[src/rtl/user_bram_copy_engine.sv]
// BRAM-to-BRAM copy engine: streams length words from a source BRAM (read latency RD_LAT)
// through a mode transform into a destination BRAM. Optional running checksum: USER_COPY_CHECKSUM_EN.
module user_bram_copy_engine #(
  parameter int DATA_W = 32,
  parameter int ADDR_W = 10,
  parameter int RD_LAT = 1
) (
  input  logic                  clock,
  input  logic                  reset,
  input  logic                  start,
  input  logic [ADDR_W:0]       length,
  input  logic [ADDR_W-1:0]     src_base,
  input  logic [ADDR_W-1:0]     dst_base,
  input  logic [1:0]            mode,
  output logic                  busy,
  output logic                  done,
  output logic [ADDR_W-1:0]     rd_address,
  output logic                  rd_en,
  input  logic [DATA_W-1:0]     data_in,
  output logic [ADDR_W-1:0]     write_address,
  output logic [DATA_W-1:0]     data_out,
  output logic                  wr_en,
  output logic [DATA_W/8-1:0]   wr_we,
  output logic [DATA_W-1:0]     checksum
);

  localparam int NBYTES = DATA_W / 8;
  localparam logic [ADDR_W:0]   LEN_ONE  = 1;
  localparam logic [ADDR_W-1:0] ADDR_ONE = 1;
  localparam logic [DATA_W-1:0] DATA_ONE = 1;

  typedef enum logic [1:0] {IDLE, READ, DRAIN, FINISH} state_t;

  state_t              r_state;
  logic [1:0]          r_mode;
  logic [ADDR_W:0]     r_rd_rem;
  logic [ADDR_W:0]     r_wr_rem;
  logic [ADDR_W-1:0]   r_rd_address;
  logic [ADDR_W-1:0]   r_wr_ptr;
  logic [ADDR_W-1:0]   r_write_address;
  logic [DATA_W-1:0]   r_data_out;
  logic                r_rd_en;
  logic                r_wr_en;
  logic                r_busy;
  logic                r_done;
  logic [RD_LAT-1:0]   r_vld_pipe;

  logic                w_accept;
  logic                w_rd_vld;

  function automatic logic [DATA_W-1:0] mode_fn(input logic [1:0] m, input logic [DATA_W-1:0] d);
    logic [DATA_W-1:0] r;
    r = d;
    case (m)
      2'd1: r = ~d;
      2'd2: for (int i = 0; i < NBYTES; i++) r[8*i +: 8] = d[DATA_W-8-8*i +: 8];
      2'd3: r = d + DATA_ONE;
      default: r = d;
    endcase
    return r;
  endfunction

  assign w_accept = (r_state == IDLE) && start;
  // bit RD_LAT-1 marks the cycle in which data_in carries a requested word
  assign w_rd_vld = r_vld_pipe[RD_LAT-1];

  always_ff @(posedge clock or posedge reset) begin
    if (reset) begin
      r_state      <= IDLE;
      r_mode       <= 2'd0;
      r_rd_rem     <= '0;
      r_rd_address <= '0;
      r_rd_en      <= 1'b0;
      r_busy       <= 1'b0;
      r_done       <= 1'b0;
    end else begin
      r_done <= 1'b0;
      case (r_state)
        IDLE: if (start) begin
          r_mode <= mode;
          r_busy <= 1'b1;
          if (length != '0) begin
            r_state      <= READ;
            r_rd_en      <= 1'b1;
            r_rd_address <= src_base;
            r_rd_rem     <= length - LEN_ONE;
          end else begin
            r_state <= FINISH;
            r_done  <= 1'b1;
          end
        end
        READ: if (r_rd_rem == '0) begin
          r_rd_en <= 1'b0;
          r_state <= DRAIN;
        end else begin
          r_rd_address <= r_rd_address + ADDR_ONE;
          r_rd_rem     <= r_rd_rem - LEN_ONE;
        end
        // the write on the bus when nothing remains is the final one
        DRAIN: if (r_wr_en && r_wr_rem == '0) begin
          r_state <= FINISH;
          r_done  <= 1'b1;
        end
        FINISH: begin
          r_busy  <= 1'b0;
          r_state <= IDLE;
        end
        default: r_state <= IDLE;
      endcase
    end
  end

  always_ff @(posedge clock or posedge reset) begin
    if (reset) begin
      r_vld_pipe <= '0;
    end else begin
      r_vld_pipe[0] <= r_rd_en;
      for (int i = 1; i < RD_LAT; i++) r_vld_pipe[i] <= r_vld_pipe[i-1];
    end
  end

  always_ff @(posedge clock or posedge reset) begin
    if (reset) begin
      r_wr_ptr        <= '0;
      r_wr_rem        <= '0;
      r_write_address <= '0;
      r_data_out      <= '0;
      r_wr_en         <= 1'b0;
    end else begin
      r_wr_en <= 1'b0;
      if (w_accept) begin
        r_wr_ptr <= dst_base;
        r_wr_rem <= length;
      end else if (w_rd_vld) begin
        r_wr_en         <= 1'b1;
        r_write_address <= r_wr_ptr;
        r_data_out      <= mode_fn(r_mode, data_in);
        r_wr_ptr        <= r_wr_ptr + ADDR_ONE;
        r_wr_rem        <= r_wr_rem - LEN_ONE;
      end
    end
  end

`ifdef USER_COPY_CHECKSUM_EN
  logic [DATA_W-1:0] r_checksum;
  always_ff @(posedge clock or posedge reset) begin
    if (reset)        r_checksum <= '0;
    else if (w_accept) r_checksum <= '0;
    else if (r_wr_en)  r_checksum <= r_checksum + r_data_out;
  end
  assign checksum = r_checksum;
`else
  assign checksum = '0;
`endif

  assign busy          = r_busy;
  assign done          = r_done;
  assign rd_en         = r_rd_en;
  assign rd_address    = r_rd_address;
  assign wr_en         = r_wr_en;
  assign wr_we         = {NBYTES{r_wr_en}};
  assign write_address = r_write_address;
  assign data_out      = r_data_out;

endmodule

[config.mk]
export PLATFORM = asap7
export DESIGN_NAME = user_bram_copy_engine
export DESIGN_NICKNAME = d
export VERILOG_FILES = /design/src/rtl/user_bram_copy_engine.sv
export SDC_FILE = /design/constraint.sdc
export NUM_CORES = 1
export LEC_CHECK = 0
export ABC_AREA = 1
export ABC_CLOCK_PERIOD_IN_PS = 410
export BUFFER_PORTS_ARGS = -buffer_cell BUFx2_ASAP7_75t_R
export CAP_MARGIN = 20
export CORE_MARGIN = 1
export CORE_UTILIZATION = 52
export CORNER = WC
export CTS_CLUSTER_DIAMETER = 8
export DETAILED_ROUTE_END_ITERATION = 8
export GPL_ROUTABILITY_DRIVEN = 0
export PLACE_DENSITY = 0.8
export SETUP_SLACK_MARGIN = 5.0
export SKIP_LAST_GASP = 1
export SYNTH_ARGS = -nofsm -noshare
export SYNTH_HDL_FRONTEND = slang
export SYNTH_SLANG_ARGS = --single-unit
[constraint.sdc]
# times in ps, capacitances in fF
create_clock -name clock -period 410 [get_ports clock]
set_input_delay 0 -clock clock [delete_from_list [all_inputs] [get_ports clock]]
set_output_delay 0 -clock clock [all_outputs]
set_load 10 [all_outputs]
[asap7_excerpts/config.mk]
# From asap7/config.mk (excerpt)
# A value set with ?= is a default, which the design's own settings replace.
export DONT_USE_CELLS          = *x1p*_ASAP7* *xp*_ASAP7*
export DONT_USE_CELLS          += SDF* ICG*
export IO_PLACER_H             ?= M4
export IO_PLACER_V             ?= M5
export MIN_ROUTING_LAYER       ?= M2
export MIN_CLK_ROUTING_LAYER   ?= M4
export MAX_ROUTING_LAYER       ?= M7
[asap7_excerpts/tech.lef]
# From asap7/lef/asap7_tech_1x_201209.lef (excerpt)
LAYER M1
  TYPE ROUTING ;
  DIRECTION VERTICAL ;
  PITCH 0.036 ;
  WIDTH 0.018 ;
END M1
LAYER M2
  TYPE ROUTING ;
  DIRECTION HORIZONTAL ;
  WIDTH 0.018 ;
  PITCH 0.045 0.036 ;
END M2
LAYER M3
  TYPE ROUTING ;
  DIRECTION VERTICAL ;
  PITCH 0.036 ;
  WIDTH 0.018 ;
END M3
LAYER M4
  TYPE ROUTING ;
  DIRECTION HORIZONTAL ;
  PITCH 0.048 ;
  WIDTH 0.024 ;
END M4
LAYER M5
  TYPE ROUTING ;
  DIRECTION VERTICAL ;
  PITCH 0.048 ;
  WIDTH 0.024 ;
END M5
LAYER M6
  TYPE ROUTING ;
  DIRECTION HORIZONTAL ;
  PITCH 0.064 ;
  WIDTH 0.032 ;
END M6
LAYER M7
  TYPE ROUTING ;
  DIRECTION VERTICAL ;
  PITCH 0.064 ;
  WIDTH 0.032 ;
  TYPE ROUTING ;
  DIRECTION VERTICAL ;
END M7
# From asap7/lef/asap7sc7p5t_28_R_1x_220121a.lef (excerpt)
SITE asap7sc7p5t
  CLASS CORE ;
  SIZE 0.054 BY 0.270 ;
END asap7sc7p5t
[asap7_excerpts/setRC.tcl]
# From asap7/setRC.tcl (excerpt)
# Resistance in kohm and capacitance in fF, per um of wire. Final timing uses extracted values instead.
set_layer_rc -layer M2 -resistance 4.62311E-02 -capacitance 1.84542E-01
set_layer_rc -layer M3 -resistance 3.63251E-02 -capacitance 1.53955E-01
set_layer_rc -layer M4 -resistance 2.03083E-02 -capacitance 1.89434E-01
set_layer_rc -layer M5 -resistance 1.93005E-02 -capacitance 1.71593E-01
set_layer_rc -layer M6 -resistance 1.18619E-02 -capacitance 1.76146E-01
set_layer_rc -layer M7 -resistance 1.25311E-02 -capacitance 1.47030E-01
set_wire_rc -signal -resistance 3.23151E-02 -capacitance 1.73323E-01
set_wire_rc -clock -resistance 5.13971E-02 -capacitance 1.44549E-01
[asap7_excerpts/cells.lib]
/* Excerpt of the cell library that the flow read, with its values unchanged. Cells: for some kinds
   of gate, the type with the most instances after synthesis (run 1). It also covers part of the
   worst setup path after layout (run 1). Delay tables are given for some arcs of that path. The
   other tables are samples, cut to their first index points. All files have the units and
   conditions of the first. Other cells, attributes and tables are omitted. */
/* asap7/lib/NLDM/asap7sc7p5t_AO_RVT_SS_nldm_211120.lib.gz */
library (asap7sc7p5t_AO_RVT_SS_nldm_211120) {
  delay_model : table_lookup;
  capacitive_load_unit (1,ff);
  leakage_power_unit : "1pW";
  time_unit : "1ps";
  voltage_unit : "1V";
  input_threshold_pct_fall : 50;
  input_threshold_pct_rise : 50;
  nom_temperature : 100;
  nom_voltage : 0.63;
  output_threshold_pct_fall : 50;
  output_threshold_pct_rise : 50;
  slew_lower_threshold_pct_fall : 10;
  slew_lower_threshold_pct_rise : 10;
  slew_upper_threshold_pct_fall : 90;
  slew_upper_threshold_pct_rise : 90;
  operating_conditions (PVT_0P63V_100C) {
    process : 1;
    temperature : 100;
    voltage : 0.63;
  }
  lu_table_template (delay_template_7x7_x1) {
    variable_1 : input_net_transition;
    variable_2 : total_output_net_capacitance;
  }
  cell (AO21x1_ASAP7_75t_R) {
    area : 0.08748;
    leakage_power () {
      value : 1595.57;
    }
    pin (Y) {
      direction : output;
      function : "(A1 * A2) + (B)";
      max_capacitance : 46.08;
    }
    pin (A1) {
      direction : input;
      capacitance : 0.514506;
    }
    pin (A2) {
      direction : input;
      capacitance : 0.528252;
    }
    pin (B) {
      direction : input;
      capacitance : 0.529141;
    }
  }
  cell (AOI21x1_ASAP7_75t_R) {
    area : 0.11664;
    pin (Y) {
      direction : output;
      function : "(!A1 * !B) + (!A2 * !B)";
      max_capacitance : 23.04;
      timing () {
        related_pin : "A2";
        timing_sense : negative_unate;
        timing_type : combinational;
        cell_rise (delay_template_7x7_x1) {
          index_1 ("5, 10, 20, 40, 80, 160, 320");
          index_2 ("0.36, 0.72, 1.44, 2.88, 5.76, 11.52, 23.04");
          values ( \
            "12.5109, 14.838, 19.4455, 28.5967, 46.8341, 83.2848, 156.095", \
            "13.9075, 16.2542, 20.8773, 30.0598, 48.3105, 84.7338, 157.555", \
            "16.424, 18.8221, 23.4439, 32.6812, 50.951, 87.3792, 160.26", \
            "19.9613, 22.8421, 28.1972, 37.7186, 55.9967, 92.5412, 165.263", \
            "24.6821, 28.2825, 34.9589, 46.445, 66.3129, 102.806, 175.137", \
            "30.551, 35.4307, 43.721, 58.2718, 82.5245, 122.307, 196.061", \
            "38.846, 44.9548, 55.9164, 74.4732, 104.993, 154.73, 236.706" \
          );
        }
      }
    }
    pin (A1) {
      direction : input;
      capacitance : 1.02945;
    }
    pin (A2) {
      direction : input;
      capacitance : 0.885352;
    }
    pin (B) {
      direction : input;
      capacitance : 1.06635;
    }
  }
}
/* asap7/lib/NLDM/asap7sc7p5t_INVBUF_RVT_SS_nldm_220122.lib.gz */
library (asap7sc7p5t_INVBUF_RVT_SS_nldm_211120) {
  lu_table_template (delay_template_7x7_x1) {
    variable_1 : input_net_transition;
    variable_2 : total_output_net_capacitance;
  }
  cell (BUFx3_ASAP7_75t_R) {
    area : 0.08748;
    pin (Y) {
      direction : output;
      function : "A";
      max_capacitance : 92.16;
      timing () {
        related_pin : "A";
        timing_sense : positive_unate;
        timing_type : combinational;
        cell_rise (delay_template_7x7_x1) {
          index_1 ("5, 10, 20, 40, 80, 160, 320");
          index_2 ("1.44, 2.88, 5.76, 11.52, 23.04, 46.08, 92.16");
          values ( \
            "21.6123, 25.3873, 32.0785, 44.7256, 69.5331, 118.873, 217.384", \
            "23.3848, 27.1437, 33.8478, 46.5008, 71.3093, 120.657, 219.173", \
            "27.1431, 30.8771, 37.5719, 50.2205, 75.0318, 124.384, 222.905", \
            "33.8486, 37.6256, 44.2903, 56.9299, 81.7746, 131.14, 229.669", \
            "43.5504, 47.4832, 54.324, 67.0602, 91.8163, 141.166, 239.709", \
            "57.0291, 61.3566, 68.4197, 81.1013, 105.991, 155.123, 253.688", \
            "75.1665, 80.082, 87.7301, 100.672, 125.284, 174.562, 273.628" \
          );
        }
      }
    }
    pin (A) {
      direction : input;
      capacitance : 0.587707;
    }
  }
  cell (INVx1_ASAP7_75t_R) {
    area : 0.04374;
    leakage_power () {
      value : 707.158;
    }
    pin (Y) {
      direction : output;
      function : "!A";
      max_capacitance : 46.08;
    }
    pin (A) {
      direction : input;
      capacitance : 0.578766;
    }
  }
}
/* asap7/lib/NLDM/asap7sc7p5t_SEQ_RVT_SS_nldm_220123.lib */
library (asap7sc7p5t_SEQ_RVT_SS_nldm_220123) {
  power_lut_template (passive_power_template_7x1) {
    variable_1 : input_transition_time;
  }
  cell (DFFASRHQNx1_ASAP7_75t_R) {
    area : 0.37908;
    leakage_power () {
      value : 4004.39;
    }
    pin (QN) {
      direction : output;
      function : "IQN";
      max_capacitance : 46.08;
    }
    pin (CLK) {
      direction : input;
      capacitance : 0.433982;
      internal_power () {
        when : "(!D * !RESETN * !SETN * !QN)";
        rise_power (passive_power_template_7x1) {
          index_1 ("5, 10, 20");
          values ( \
            "0.212268, 0.210696, 0.208206" \
          );
        }
      }
    }
    pin (D) {
      direction : input;
      capacitance : 0.527811;
    }
    pin (RESETN) {
      direction : input;
      capacitance : 0.704025;
    }
    pin (SETN) {
      direction : input;
      capacitance : 1.02641;
    }
    ff (IQN,IQNN) {
      clear : "!SETN";
      clocked_on : "CLK";
      next_state : "!D";
      preset : "!RESETN";
    }
  }
}
/* asap7/lib/NLDM/asap7sc7p5t_SIMPLE_RVT_SS_nldm_211120.lib.gz */
library (asap7sc7p5t_SIMPLE_RVT_SS_nldm_211120) {
  lu_table_template (delay_template_7x7_x1) {
    variable_1 : input_net_transition;
    variable_2 : total_output_net_capacitance;
  }
  cell (NOR2x1_ASAP7_75t_R) {
    area : 0.08748;
    leakage_power () {
      value : 1352.53;
    }
    pin (Y) {
      direction : output;
      function : "(!A * !B)";
      max_capacitance : 46.08;
      timing () {
        related_pin : "B";
        timing_sense : negative_unate;
        timing_type : combinational;
        cell_rise (delay_template_7x7_x1) {
          index_1 ("5, 10, 20, 40, 80, 160, 320");
          index_2 ("0.72, 1.44, 2.88, 5.76, 11.52, 23.04, 46.08");
          values ( \
            "12.1889, 16.9342, 26.1668, 44.5129, 81.1016, 154.208, 300.317", \
            "13.4956, 18.2622, 27.5688, 45.9378, 82.7083, 155.675, 301.895", \
            "16.5138, 21.2471, 30.6211, 48.9933, 85.4895, 158.619, 304.702", \
            "20.4932, 26.8619, 36.9603, 55.316, 91.9271, 164.929, 310.919", \
            "25.4163, 33.7926, 47.462, 68.3238, 104.858, 177.894, 323.032", \
            "30.898, 42.3245, 60.5409, 88.2329, 130.883, 203.894, 349.498", \
            "36.5327, 51.5052, 75.9461, 112.316, 169.817, 256.109, 400.973" \
          );
        }
      }
    }
    pin (A) {
      direction : input;
      capacitance : 0.940205;
    }
    pin (B) {
      direction : input;
      capacitance : 0.955654;
    }
  }
}
# ---- The excerpt's cells in the synthesized netlist (run 1)
# cell count total_area_um2
set synth_cells_by_type {}
lappend synth_cells_by_type {INVx1 127 5.555}
lappend synth_cells_by_type {AO21x1 98 8.573}
lappend synth_cells_by_type {DFFASRHQNx1 93 35.254}
lappend synth_cells_by_type {NOR2x1 75 6.561}
lappend synth_cells_by_type {AOI21x1 28 3.266}
lappend synth_cells_by_type {BUFx3 7 0.612}
lappend synth_cells_by_type {{other types (34)} 423 44.571}
lappend synth_cells_by_type {total 851 104.393}

# ---- Worst setup path after layout (run 1), arc by arc
# Loads are pin plus wire capacitance. Wire resistance can move a delay away from a plain table lookup.
dict set report layout_launch {
  kind {register to register}
  launch_clk_at_ps 96.5
}
# cell pins edges wire_delay_in_ps input_transition_ps load_fF cell_delay_ps
set layout_arcs {}
lappend layout_arcs {DFFASRHQNx1 {CLK -> QN} {rise -> fall} 0.0 40.5 2.73 114.9}
lappend layout_arcs {BUFx6f {A -> Y} {fall -> fall} 0.1 58.8 8.10 46.0}
lappend layout_arcs {INVx6 {A -> Y} {fall -> rise} 1.1 23.4 7.02 18.6}
lappend layout_arcs {OAI21x1 {A1 -> Y} {rise -> fall} 0.6 23.2 2.55 23.5}
lappend layout_arcs {AOI22x1 {A1 -> Y} {fall -> rise} 0.4 33.8 3.94 46.5}
lappend layout_arcs {NAND2x1 {B -> Y} {rise -> fall} 0.9 72.8 1.77 30.6}
lappend layout_arcs {NOR2x1 {B -> Y} {fall -> rise} 0.1 35.5 1.84 28.3}
lappend layout_arcs {BUFx3 {A -> Y} {rise -> rise} 0.1 37.7 1.32 32.7}
lappend layout_arcs {NAND3x1 {A -> Y} {rise -> fall} 0.1 13.7 2.19 19.0}
lappend layout_arcs {OAI21x1 {A2 -> Y} {fall -> rise} 0.2 28.1 1.45 25.5}
lappend layout_arcs {NAND2x1 {A -> Y} {rise -> fall} 0.2 35.1 1.23 20.2}
lappend layout_arcs {AOI21x1 {A2 -> Y} {fall -> rise} 0.2 23.1 0.61 18.7}
dict set report layout_path_end {
  arrival_ps 524.9
  t_required_ps 483.0
  path_slack_ps -42.0
}

==> results of run 1 <==
synth_stat cells, types with 4 or more instances:
| cell type | number | area share, % |
|---|---|---|
| INVx1_ASAP7_75t_R | 127 | 5.3 |
| AO21x1_ASAP7_75t_R | 98 | 8.2 |
| DFFASRHQNx1_ASAP7_75t_R | 93 | 34 |
| NOR2x1_ASAP7_75t_R | 75 | 6.3 |
| NAND2x1_ASAP7_75t_R | 74 | 6.2 |
| BUFx2_ASAP7_75t_R | 61 | 4.3 |
| OAI21x1_ASAP7_75t_R | 45 | 5.0 |
| AND2x2_ASAP7_75t_R | 36 | 3.0 |
| AND3x1_ASAP7_75t_R | 33 | 2.8 |
| OA21x2_ASAP7_75t_R | 31 | 3.0 |
| AOI21x1_ASAP7_75t_R | 28 | 3.1 |
| XOR2x2_ASAP7_75t_R | 24 | 3.7 |
| AOI22x1_ASAP7_75t_R | 15 | 2.1 |
| AO221x1_ASAP7_75t_R | 13 | 1.8 |
| NAND3x1_ASAP7_75t_R | 11 | 1.7 |
| OAI22x1_ASAP7_75t_R | 11 | 1.5 |
| AO21x2_ASAP7_75t_R | 9 | 0.88 |
| BUFx3_ASAP7_75t_R | 7 | 0.59 |
| OR4x1_ASAP7_75t_R | 7 | 0.68 |
| AND4x1_ASAP7_75t_R | 6 | 0.59 |
| AO32x1_ASAP7_75t_R | 6 | 0.67 |
| OR3x1_ASAP7_75t_R | 6 | 0.50 |
| OA22x2_ASAP7_75t_R | 5 | 0.70 |
| INVx2_ASAP7_75t_R | 4 | 0.22 |
| XNOR2x2_ASAP7_75t_R | 4 | 0.61 |
repair_timing:
item | in CTS | in global routing
setup buffers | 17 | 22
hold endpoints to repair | 120 | 7
hold buffers | 154 | 7
endpoints found under the setup margin | 35 | 59
gates cloned | 3 | 5
pin swaps | 7 | 4
metrics by stage:
| stage | utilization [%] | TNS (ps) | instances | hold WS, ps |
|---|---|---|---|---|
| after detailed placement | 62.7 | -227 | 1226 | 39.2 |
| final | 73.0 | -919 | 1450 | 1.68 |
| after global placement | 62.7 | -127 | 1226 | 37.1 |
| after floorplan | - | -546 | 974 | 6.56 |
| after global routing | 73.0 | -1426 | 1450 | 1.05 |
| after CTS | 70.8 | -76.1 | 1416 | 0.394 |
worst paths after layout:
check / from / endpoint / cells past startpoint / slack (ps)
max: r_state[1]$_DFFE_PP0P_ / r_rd_rem[10]$_DFFE_PP0P_ / 11 / -42
min: data_in[9] / data_out[9]$_DFFE_PP0P_ / 6 / 2
max reg2reg: r_state[1]$_DFFE_PP0P_ / r_rd_rem[10]$_DFFE_PP0P_ / 11 / -42
min reg2reg: data_out[27]$_DFFE_PP0P_ / data_out[27]$_DFFE_PP0P_ / 1 / 84
max in group asynchronous: reset / data_out[23]$_DFFE_PP0P_ / 7 / 279
min in group asynchronous: reset / r_state[1]$_DFFE_PP0P_ / 6 / 19
flip-flops by register name (all words and copies together), names as in the netlist:
signal / count
rd_en: 1
r_wr_rem: 11
wr_en: 1
r_vld_pipe: 1
r_wr_ptr: 10
done: 1
data_out: 32
write_address: 10
rd_address: 10
busy: 1
r_state: 2
r_rd_rem: 11
r_mode: 2
worst max-delay path, cell delays in order, from the launching register on:
cell                     delay (ps)
DFFASRHQNx1_ASAP7_75t_R         115
BUFx6f_ASAP7_75t_R               46
INVx6_ASAP7_75t_R                19
OAI21x1_ASAP7_75t_R              24
AOI22x1_ASAP7_75t_R              46
NAND2x1_ASAP7_75t_R              31
NOR2x1_ASAP7_75t_R               28
BUFx3_ASAP7_75t_R                33
NAND3x1_ASAP7_75t_R              19
OAI21x1_ASAP7_75t_R              25
NAND2x1_ASAP7_75t_R              20
AOI21x1_ASAP7_75t_R              19
cell type report:
class	instances	share of cell area, %
Tie cell	125	3.79
Timing Repair inverter	2	0.121
Inverter	134	4.43
Sequential cell	93	24.4
Timing Repair Buffer	425	23.9
Clock inverter	3	0.162
Clock buffer	13	0.929
Tap cell	104	2.10
Multi-Input combinational cell	551	40.1
power groups by stage:
stage | logic, mW | registers (mW) | clock network (mW)
after CTS | 0.108 | 0.160 | 0.118
after global routing | 0.115 | 0.160 | 0.125
after floorplan | 0.0700 | 0.164 | 0
after detailed placement | 0.0901 | 0.164 | 0
final | 0.111 | 0.160 | 0.119
after global placement | 0.0899 | 0.164 | 0
kinds of logic (layout without fill, tap and decap cells):
logic type	Yosys count	after routing	synth area share [%]
AO/OA/AOI/OAI	266	266	27.8
AND/OR/NAND/NOR	256	257	22.7
buffers and inverters	206	577	11.3
flip-flops	93	93	33.8
XOR/XNOR	28	28	4.30
other	2	125	0.0838
layer usage:
metal,vias to the layer above,global-route usage [%],part of all wire [%]
M7,-,0,0
M6,0,0,0.033
M5,2,3.65,4.3
M4,134,2.87,13
M3,885,28.8,53
M2,5208,26.0,30
M1,3620,-,-
==> results.toml, run 1 <==
[synthesis]
netlist_area_um2 = 104
asyncSetResetFlopFracSynth_pct = 100
ys_seq_area_share_pct = 33.8
synth.lib_cells_used.distinct = 40
yosysWarningCount = 1
yosys_register_bits = 93
syn_inst = 851
synth_ff_type = "DFFASRHQNx1_ASAP7_75t_R"
avgSynthCellArea_um2 = 0.123

[pwr]
pwr_density_cell_mw_per_mm2 = 2700
comb_power_share_pct = 28.5
share_clk_of_total_power_pct = 30.6
p_int_mw = 0.242
power_leakage_nw = 1950
switching_power_as_a_share_of_total_power_pct = 37.5
finalPower_mw = 0.390
p_sw_mw = 0.146
worst_ir_drop_vdd_mv = 1.15
seqPwrFrac_pct = 40.9

[detailed_routing]
post-route-drc-count = 0
m3_wirelength_um = 1600
wl_m4_um = 382
drt_first_iter_violations = 174
routedWlPerCell_um = 2.07
drt.antenna.violating_nets = 0
route.detailed.vias_per_inst = 6.79
route.vias.total = 9849
route.final.wire_length_um = 3010
router_iterations_before_antenna_repair = 4
routedLengthm2_um = 895

[floorplanning]
chipHeight_um = 16.2
die_width_um = 16.2
die-area_um2 = 261
core.rowCount = 52
design.core.area_um2 = 198
initial_core_util_pct = 52.8
ioPinCount = 160

[finish]
layout-area-overhead-vs-synth_pct = 38.3
antenna-diode-count = 0
sequential_cell_area_um2 = 35.3
design_area_um2 = 144
final_cell_mix = "BUFx2_ASAP7_75t_R, INVx1_ASAP7_75t_R, AO21x1_ASAP7_75t_R"
num-fill-cells = 883
layout_commonest_cell = "BUFx2_ASAP7_75t_R"
final_nets = 1409
layout-drive-gt1-share_pct = 43.2
multi_input_comb_area_um2 = 58.0

[timing]
grt_setup_unrepaired = "true"
finalWorstSetupSlack_ps = -42.0
timing.fmax_ghz = 2.21
setup_violations = 73
layout_worst_path_cycle_share_pct = 110
timing.slew.headroom_pct = 61.6
skew_ps = 8.36
final-max-slew-violation-count = 0
finalWorstPathRequiredPeriod_ps = 452
hold_violations = 0
worstMarginPinSlew_ps = 123

[clock_network]
path_clk_slew_ps = 42
cts_tree = "built"
cts-buffers-inserted = 9
clk-insertion-delay-late_ps = 99
cts_max_level = 3
cts_root_buffer = "BUFx4_ASAP7_75t_R"
tritoncts_num_sinks = 93
clock_path_buffers = 2

[grt]
globalRouteTotalUtil_pct = 12.7
grt_pass1_wl_um = 4340
grt_max_degree = 46
first_global_vias = 9142
grt_remaining_overflow = 0

[worst_setup_path]
setup.worst_path.class = "reg2reg"
critical_path_arrival_ps = 525
worst_setup_path_start_kind = "flip-flop"
worst_ep_required_time_ps = 483
worstPathMaxFanout = 7
cp_capture_type = "flip-flop"

[outcome]
run_status = "finished, violations left"
failed_checks = "negative setup slack"

[placed_design]
place_hpwl_um = 1880
pre_cts_slack_ps = -31.1
placement.cell_area_um2 = 124
buffer_ports.inserted = 127

[worst_hold_path]
timing.hold.worst.class = "in2reg"

[job]
maxCapViolCount = 0
Note: power is estimated with default switching activity, not from simulation.
==> run 2, diff against run 1 <==
--- a/config.mk
+++ b/config.mk
@@ -9,13 +9,15 @@
 export ABC_CLOCK_PERIOD_IN_PS = 410
 export BUFFER_PORTS_ARGS = -buffer_cell BUFx2_ASAP7_75t_R
 export CAP_MARGIN = 20
+export CELL_PAD_IN_SITES_DETAIL_PLACEMENT = 0
+export CELL_PAD_IN_SITES_GLOBAL_PLACEMENT = 1
 export CORE_MARGIN = 1
-export CORE_UTILIZATION = 52
+export CORE_UTILIZATION = 40
 export CORNER = WC
 export CTS_CLUSTER_DIAMETER = 8
 export DETAILED_ROUTE_END_ITERATION = 8
-export GPL_ROUTABILITY_DRIVEN = 0
-export PLACE_DENSITY = 0.8
+export GPL_ROUTABILITY_DRIVEN = 1
+export PLACE_DENSITY_LB_ADDON = 0.1
 export SETUP_SLACK_MARGIN = 5.0
 export SKIP_LAST_GASP = 1
 export SYNTH_ARGS = -nofsm -noshare
==> run 2 against run 1 <==
  * The run still ends with negative setup slack unresolved
  * Register-to-register slack better by 24 ps
  * Routed wire length shrank 5.3%
  * Flip-flop and latch count is the same
  * Power increased by 3.3%
  * Combinational power hardly changed
  * Sequential share of layout area is 0.65 points lower
  * Sequential power about the same
  * Non-clock buffer count up 22
  * Critical endpoint is now r_rd_rem[9]$_DFFE_PP0P_
  * Highest routed layer is now M5
==> results.toml, run 2 (same netlist as run 1, synthesis figures left out) <==
[clock_network]
cts_root_buffer = "BUFx4_ASAP7_75t_R"
cts-buffers-inserted = 9
cts_tree = "built"
clock_path_buffers = 2
path_clk_slew_ps = 48
cts_max_level = 3
tritoncts_num_sinks = 93
clk-insertion-delay-late_ps = 100

[timing]
hold_violations = 0
grt_setup_unrepaired = "true"
skew_ps = 9.29
finalWorstPathRequiredPeriod_ps = 428
timing.fmax_ghz = 2.34
finalWorstSetupSlack_ps = -18.1
worstMarginPinSlew_ps = 123
timing.slew.headroom_pct = 61.5
layout_worst_path_cycle_share_pct = 104
setup_violations = 49
final-max-slew-violation-count = 0

[worst_setup_path]
reg2reg_from = "r_state[1]$_DFFE_PP0P_"
critical_path.startpoint = "r_state[1]$_DFFE_PP0P_"
worstPathMaxFanout = 5
critical_path_arrival_ps = 502
setup.worst_path.class = "reg2reg"
cp_capture_type = "flip-flop"
worst_setup_path_start_kind = "flip-flop"
worst_ep_required_time_ps = 483

[placed_design]
buffer_ports.inserted = 127
routabilityCongestion = 0.577
pre_cts_slack_ps = -25.0
place_hpwl_um = 2070

[pwr]
p_int_mw = 0.244
worst_ir_drop_vdd_mv = 1.21
seqPwrFrac_pct = 39.6
finalPower_mw = 0.403
switching_power_as_a_share_of_total_power_pct = 39.1
share_clk_of_total_power_pct = 32.5
pwr_density_cell_mw_per_mm2 = 2720
p_sw_mw = 0.158
comb_power_share_pct = 27.9
power_leakage_nw = 2040

[grt]
first_global_vias = 8670
grt_remaining_overflow = 0
grt_pass1_wl_um = 4340
grt_max_degree = 51
globalRouteTotalUtil_pct = 10.3

[detailed_routing]
drt.antenna.violating_nets = 0
routedWlPerCell_um = 1.92
router_iterations_before_antenna_repair = 4
route.final.wire_length_um = 2850
route.vias.total = 9326
route.detailed.vias_per_inst = 6.28
routedLengthm2_um = 1080
drt_first_iter_violations = 160
topRoutingLayerUsed = "M5"
post-route-drc-count = 0
wl_m4_um = 234
m3_wirelength_um = 1450

[outcome]
failed_checks = "negative setup slack"
run_status = "finished, violations left"

[finish]
layout-area-overhead-vs-synth_pct = 42.1
final_nets = 1430
antenna-diode-count = 0
final_cell_mix = "BUFx2_ASAP7_75t_R, INVx1_ASAP7_75t_R, AO21x1_ASAP7_75t_R"
layout_commonest_cell = "BUFx2_ASAP7_75t_R"
largest_register_ff_count = 32
num-fill-cells = 1571
layout-drive-gt1-share_pct = 44.4

[worst_hold_path]
timing.hold.worst.class = "in2reg"
min_from = "data_in[9]"

[floorplanning]
chipHeight_um = 18.2
die_width_um = 18.2
design.core.area_um2 = 256
die-area_um2 = 330
core.rowCount = 59
ioPinCount = 160
initial_core_util_pct = 40.7

[job]
maxCapViolCount = 0
==> run 2: changes by cell type in the layout (fill, tap and decap cells not counted), sizes merged <==
cell,delta
BUF,+19
CKINVDC,+2
==> run 2: power by group through the flow <==
stage          Clock [mW]  Combinational, mW  Sequential, mW
2_1_floorplan           0             0.0700           0.164
3_3_place_gp            0             0.0916           0.164
3_5_place_dp            0             0.0915           0.164
4_1_cts             0.132              0.111           0.159
5_1_grt             0.139              0.117           0.160
6_report            0.131              0.113           0.159
==> run 2: stage by stage <==
step | hold slack, ps | TNS, ps | cell area (um2) | instances | util (%)
3_3_place_gp | 39.0 | -244 | 126 | 1260 | 49.2
3_5_place_dp | 39.7 | -355 | 126 | 1260 | 49.2
2_1_floorplan | 6.56 | -546 | 110 | 974 | -
4_1_cts | 0.307 | -189 | 143 | 1460 | 55.8
6_report | 1.49 | -386 | 148 | 1485 | 57.9
5_1_grt | 0.0248 | -1053 | 148 | 1485 | 57.9
==> run 2: repair_timing <==
action,in CTS,in global routing
endpoints found under the setup margin,55,74
pin swaps,9,22
endpoints found under the hold margin,121,7
gates cloned,5,2
setup buffers,11,18
hold buffers,168,7
==> run 2: routing by layer <==
layer / vias to the layer above / GRT usage (%)
M6: 0 / 0
M7: - / 0
M5: 0 / 2.21
M3: 468 / 21.9
M2: 5102 / 23.3
M1: 3662 / -
M4: 94 / 2.71
==> run 2: worst paths after layout <==
check | endpoint | slack [ps] | cells after the start
max | r_rd_rem[9]$_DFFE_PP0P_ | -18 | 8
min | data_out[9]$_DFFE_PP0P_ | 1 | 6
max reg2reg | r_rd_rem[9]$_DFFE_PP0P_ | -18 | 8
min reg2reg | data_out[9]$_DFFE_PP0P_ | 82 | 1
max in group asynchronous | data_out[13]$_DFFE_PP0P_ | 330 | 6
min in group asynchronous | r_wr_ptr[7]$_DFFE_PP0P_ | 14 | 6
==> run 2: critical path, cell delays in order (launching register included) <==
cell,delay (ps)
DFFASRHQNx1_ASAP7_75t_R,123
BUFx3_ASAP7_75t_R,50
NAND2x2_ASAP7_75t_R,28
AO21x1_ASAP7_75t_R,44
NOR2x1_ASAP7_75t_R,25
INVx1_ASAP7_75t_R,19
NOR3x1_ASAP7_75t_R,31
XOR2x2_ASAP7_75t_R,54
AO21x2_ASAP7_75t_R,28
==> run 2: final cells by class <==
type | instances | area, um2 | area share (%)
timing repair inverter | 1 | 0.117 | 0.0786
clock inverter | 6 | 1.06 | 0.718
sequential | 93 | 35.3 | 23.8
clock buffer | 10 | 1.12 | 0.757
tap | 118 | 3.44 | 2.32
timing repair buffer | 447 | 37.2 | 25.1
tie | 125 | 5.47 | 3.69
multi-input combinational | 551 | 58.4 | 39.4
inverter | 134 | 6.28 | 4.24
==> run 3, diff against run 2 <==
--- a/config.mk
+++ b/config.mk
@@ -17,6 +17,7 @@
 export CTS_CLUSTER_DIAMETER = 8
 export DETAILED_ROUTE_END_ITERATION = 8
 export GPL_ROUTABILITY_DRIVEN = 1
+export HOLD_SLACK_MARGIN = 6.0
 export PLACE_DENSITY_LB_ADDON = 0.1
 export SETUP_SLACK_MARGIN = 5.0
 export SKIP_LAST_GASP = 1
==> run 3 against run 2 <==
  * Clock skew shrank 0.067 ps
  * Design area grew 0.39%
  * The flow still finishes with violations (negative setup slack)
  * Non-clock buffer count grew 8
  * Clock-buffer cell count is the same
  * Largest power group unchanged
  * Maximum frequency grew 0.18%
  * Sequential power is essentially flat
  * Critical path type unchanged
  * Flip-flop and latch count is the same
  * First-iteration DRC count grew 7.5%
  * Via count grew 0.25%
  * Power grew 0.26%
  * Register-to-register slack is essentially flat
  * Die area is the same
  * Critical endpoint unchanged
==> results.toml, run 3 (same netlist as run 1, synthesis figures left out) <==
[outcome]
run_status = "finished, violations left"
failed_checks = "negative setup slack"

[pwr]
comb_power_share_pct = 28.1
worst_ir_drop_vdd_mv = 1.21
pwr_density_cell_mw_per_mm2 = 2710
p_sw_mw = 0.158
power_leakage_nw = 2050
finalPower_mw = 0.404
switching_power_as_a_share_of_total_power_pct = 39.1
seqPwrFrac_pct = 39.5
share_clk_of_total_power_pct = 32.4
p_int_mw = 0.244

[floorplanning]
initial_core_util_pct = 40.7
core.rowCount = 59
die_width_um = 18.2
die-area_um2 = 330
ioPinCount = 160
chipHeight_um = 18.2
design.core.area_um2 = 256

[finish]
multi_input_comb_area_um2 = 58.4
num-fill-cells = 1567
layout_commonest_cell = "BUFx2_ASAP7_75t_R"
layout-drive-gt1-share_pct = 44.7
sequential_cell_area_um2 = 35.3
largest_register_ff_count = 32
layout-area-overhead-vs-synth_pct = 42.6
final_nets = 1438
antenna-diode-count = 0
non_filler_instances = 1493
layout.core_utilization_pct = 58.1
final_cell_mix = "BUFx2_ASAP7_75t_R, INVx1_ASAP7_75t_R, AO21x1_ASAP7_75t_R"

[grt]
grt_remaining_overflow = 0
globalRouteTotalUtil_pct = 10.4
grt_pass1_wl_um = 4370
grt_max_degree = 51
first_global_vias = 8715

[clock_network]
cts_max_level = 3
cts-buffers-inserted = 9
tritoncts_num_sinks = 93
cts_tree = "built"
clock_path_buffers = 2
path_clk_slew_ps = 48
clk-insertion-delay-late_ps = 100
cts_root_buffer = "BUFx4_ASAP7_75t_R"

[timing]
layout_worst_path_cycle_share_pct = 104
final-max-slew-violation-count = 0
hold_violations = 0
timing.hold.ws_ps = 12.0
grt_setup_unrepaired = "true"
worstMarginPinSlew_ps = 127
skew_ps = 9.22
finalWorstPathRequiredPeriod_ps = 427
finalWorstSetupSlack_ps = -17.3
timing.fmax_ghz = 2.34
timing.slew.headroom_pct = 60.4
setup_violations = 48

[worst_setup_path]
crit_path_cell_trace = "BUFx3 -> NAND2x2 -> NOR2x1 -> AO21x1 -> NOR2x1 -> INVx1 -> NOR3x1 -> XOR2x2 -> AO21x2"
cp_capture_type = "flip-flop"
slowest_stage = "DFFASRHQNx1_ASAP7_75t_R"
crit_path_frequent_cell = "NOR2x1_ASAP7_75t_R"
worstPathBufferInverterCount = 2
reg2regPathDepth = 9
setup.worst_path.class = "reg2reg"
cp.depth = 9
worst_ep_required_time_ps = 483
worstPathMaxFanout = 5
crit_path_max_incr_delay_ps = 123
critical_path_arrival_ps = 500
cpLargestDelayFamily = "flip-flops"
worst_setup_path_start_kind = "flip-flop"

[detailed_routing]
route.final.wire_length_um = 2860
router_iterations_before_antenna_repair = 4
post-route-drc-count = 0
drt.antenna.violating_nets = 0
routedWlPerCell_um = 1.91
route.detailed.vias_per_inst = 6.26
route.vias.total = 9349
drt_first_iter_violations = 172

[placed_design]
routabilityCongestion = 0.577
place_hpwl_um = 2070
pre_cts_slack_ps = -25.0
numPlacedInstances = 1260
buffer_ports.inserted = 127

[job]
maxCapViolCount = 0

[worst_hold_path]
whs_path_depth = 6
timing.hold.worst.class = "in2reg"
run 3: cell types whose count changed in the layout (fill, tap and decap cells not counted):
cell / change
BUFx2_ASAP7_75t_R: +8
run 3: power by group through the flow:
stage	clock (mW)	sequential, mW	combinational [mW]
4_1_cts	0.132	0.159	0.113
5_1_grt	0.139	0.160	0.118
3_5_place_dp	0	0.164	0.0915
6_report	0.131	0.159	0.114
3_3_place_gp	0	0.164	0.0916
2_1_floorplan	0	0.164	0.0700
run 3: metal layers:
layer  routed length, um  global-route usage (%)
M2                  1090                    23.5
M3                  1450                    22.2
M4                   233                    2.63
M5                    79                    2.25
M6                     0                       0
M7                     0                       0
run 3: cell type report:
class | count | share of cell area [%]
timing repair inverter | 1 | 0.0783
sequential | 93 | 23.7
clock buffer | 10 | 0.754
tie | 125 | 3.67
multi-input combinational | 551 | 39.2
inverter | 134 | 4.22
tap | 118 | 2.31
clock inverter | 6 | 0.715
timing repair buffer | 455 | 25.3
run 3: per-stage QoR:
step / TNS (ps) / area, um2
after floorplan: -546 / 110
after global placement: -244 / 126
after detailed placement: -355 / 126
after CTS: -189 / 144
after global routing: -1052 / 149
final: -346 / 149
run 3: worst register-to-register path, stage delays in order (launching register included):
cell and delay, ps:
DFFASRHQNx1_ASAP7_75t_R 123, BUFx3_ASAP7_75t_R 50, NAND2x2_ASAP7_75t_R 28, NOR2x1_ASAP7_75t_R 20, AO21x1_ASAP7_75t_R 42, NOR2x1_ASAP7_75t_R 24
INVx1_ASAP7_75t_R 18, NOR3x1_ASAP7_75t_R 31, XOR2x2_ASAP7_75t_R 39, AO21x2_ASAP7_75t_R 28
run 3: worst paths after layout:
check / start / end / slack (ps)
min: data_in[15] / data_out[15]$_DFFE_PP0P_ / 12
max reg2reg: r_state[1]$_DFFE_PP0P_ / r_rd_rem[9]$_DFFE_PP0P_ / -17
min reg2reg: data_out[9]$_DFFE_PP0P_ / data_out[9]$_DFFE_PP0P_ / 82
max in group asynchronous: reset / data_out[13]$_DFFE_PP0P_ / 329
min in group asynchronous: reset / r_wr_ptr[7]$_DFFE_PP0P_ / 15
max: r_state[1]$_DFFE_PP0P_ / r_rd_rem[9]$_DFFE_PP0P_ / -17
run 3: timing repair:
action	CTS	global route
endpoints found under the hold margin	121	1
setup buffers	11	18
hold buffers	182	1
pin swaps	9	22
cloned	5	2
setup endpoints to repair	55	74
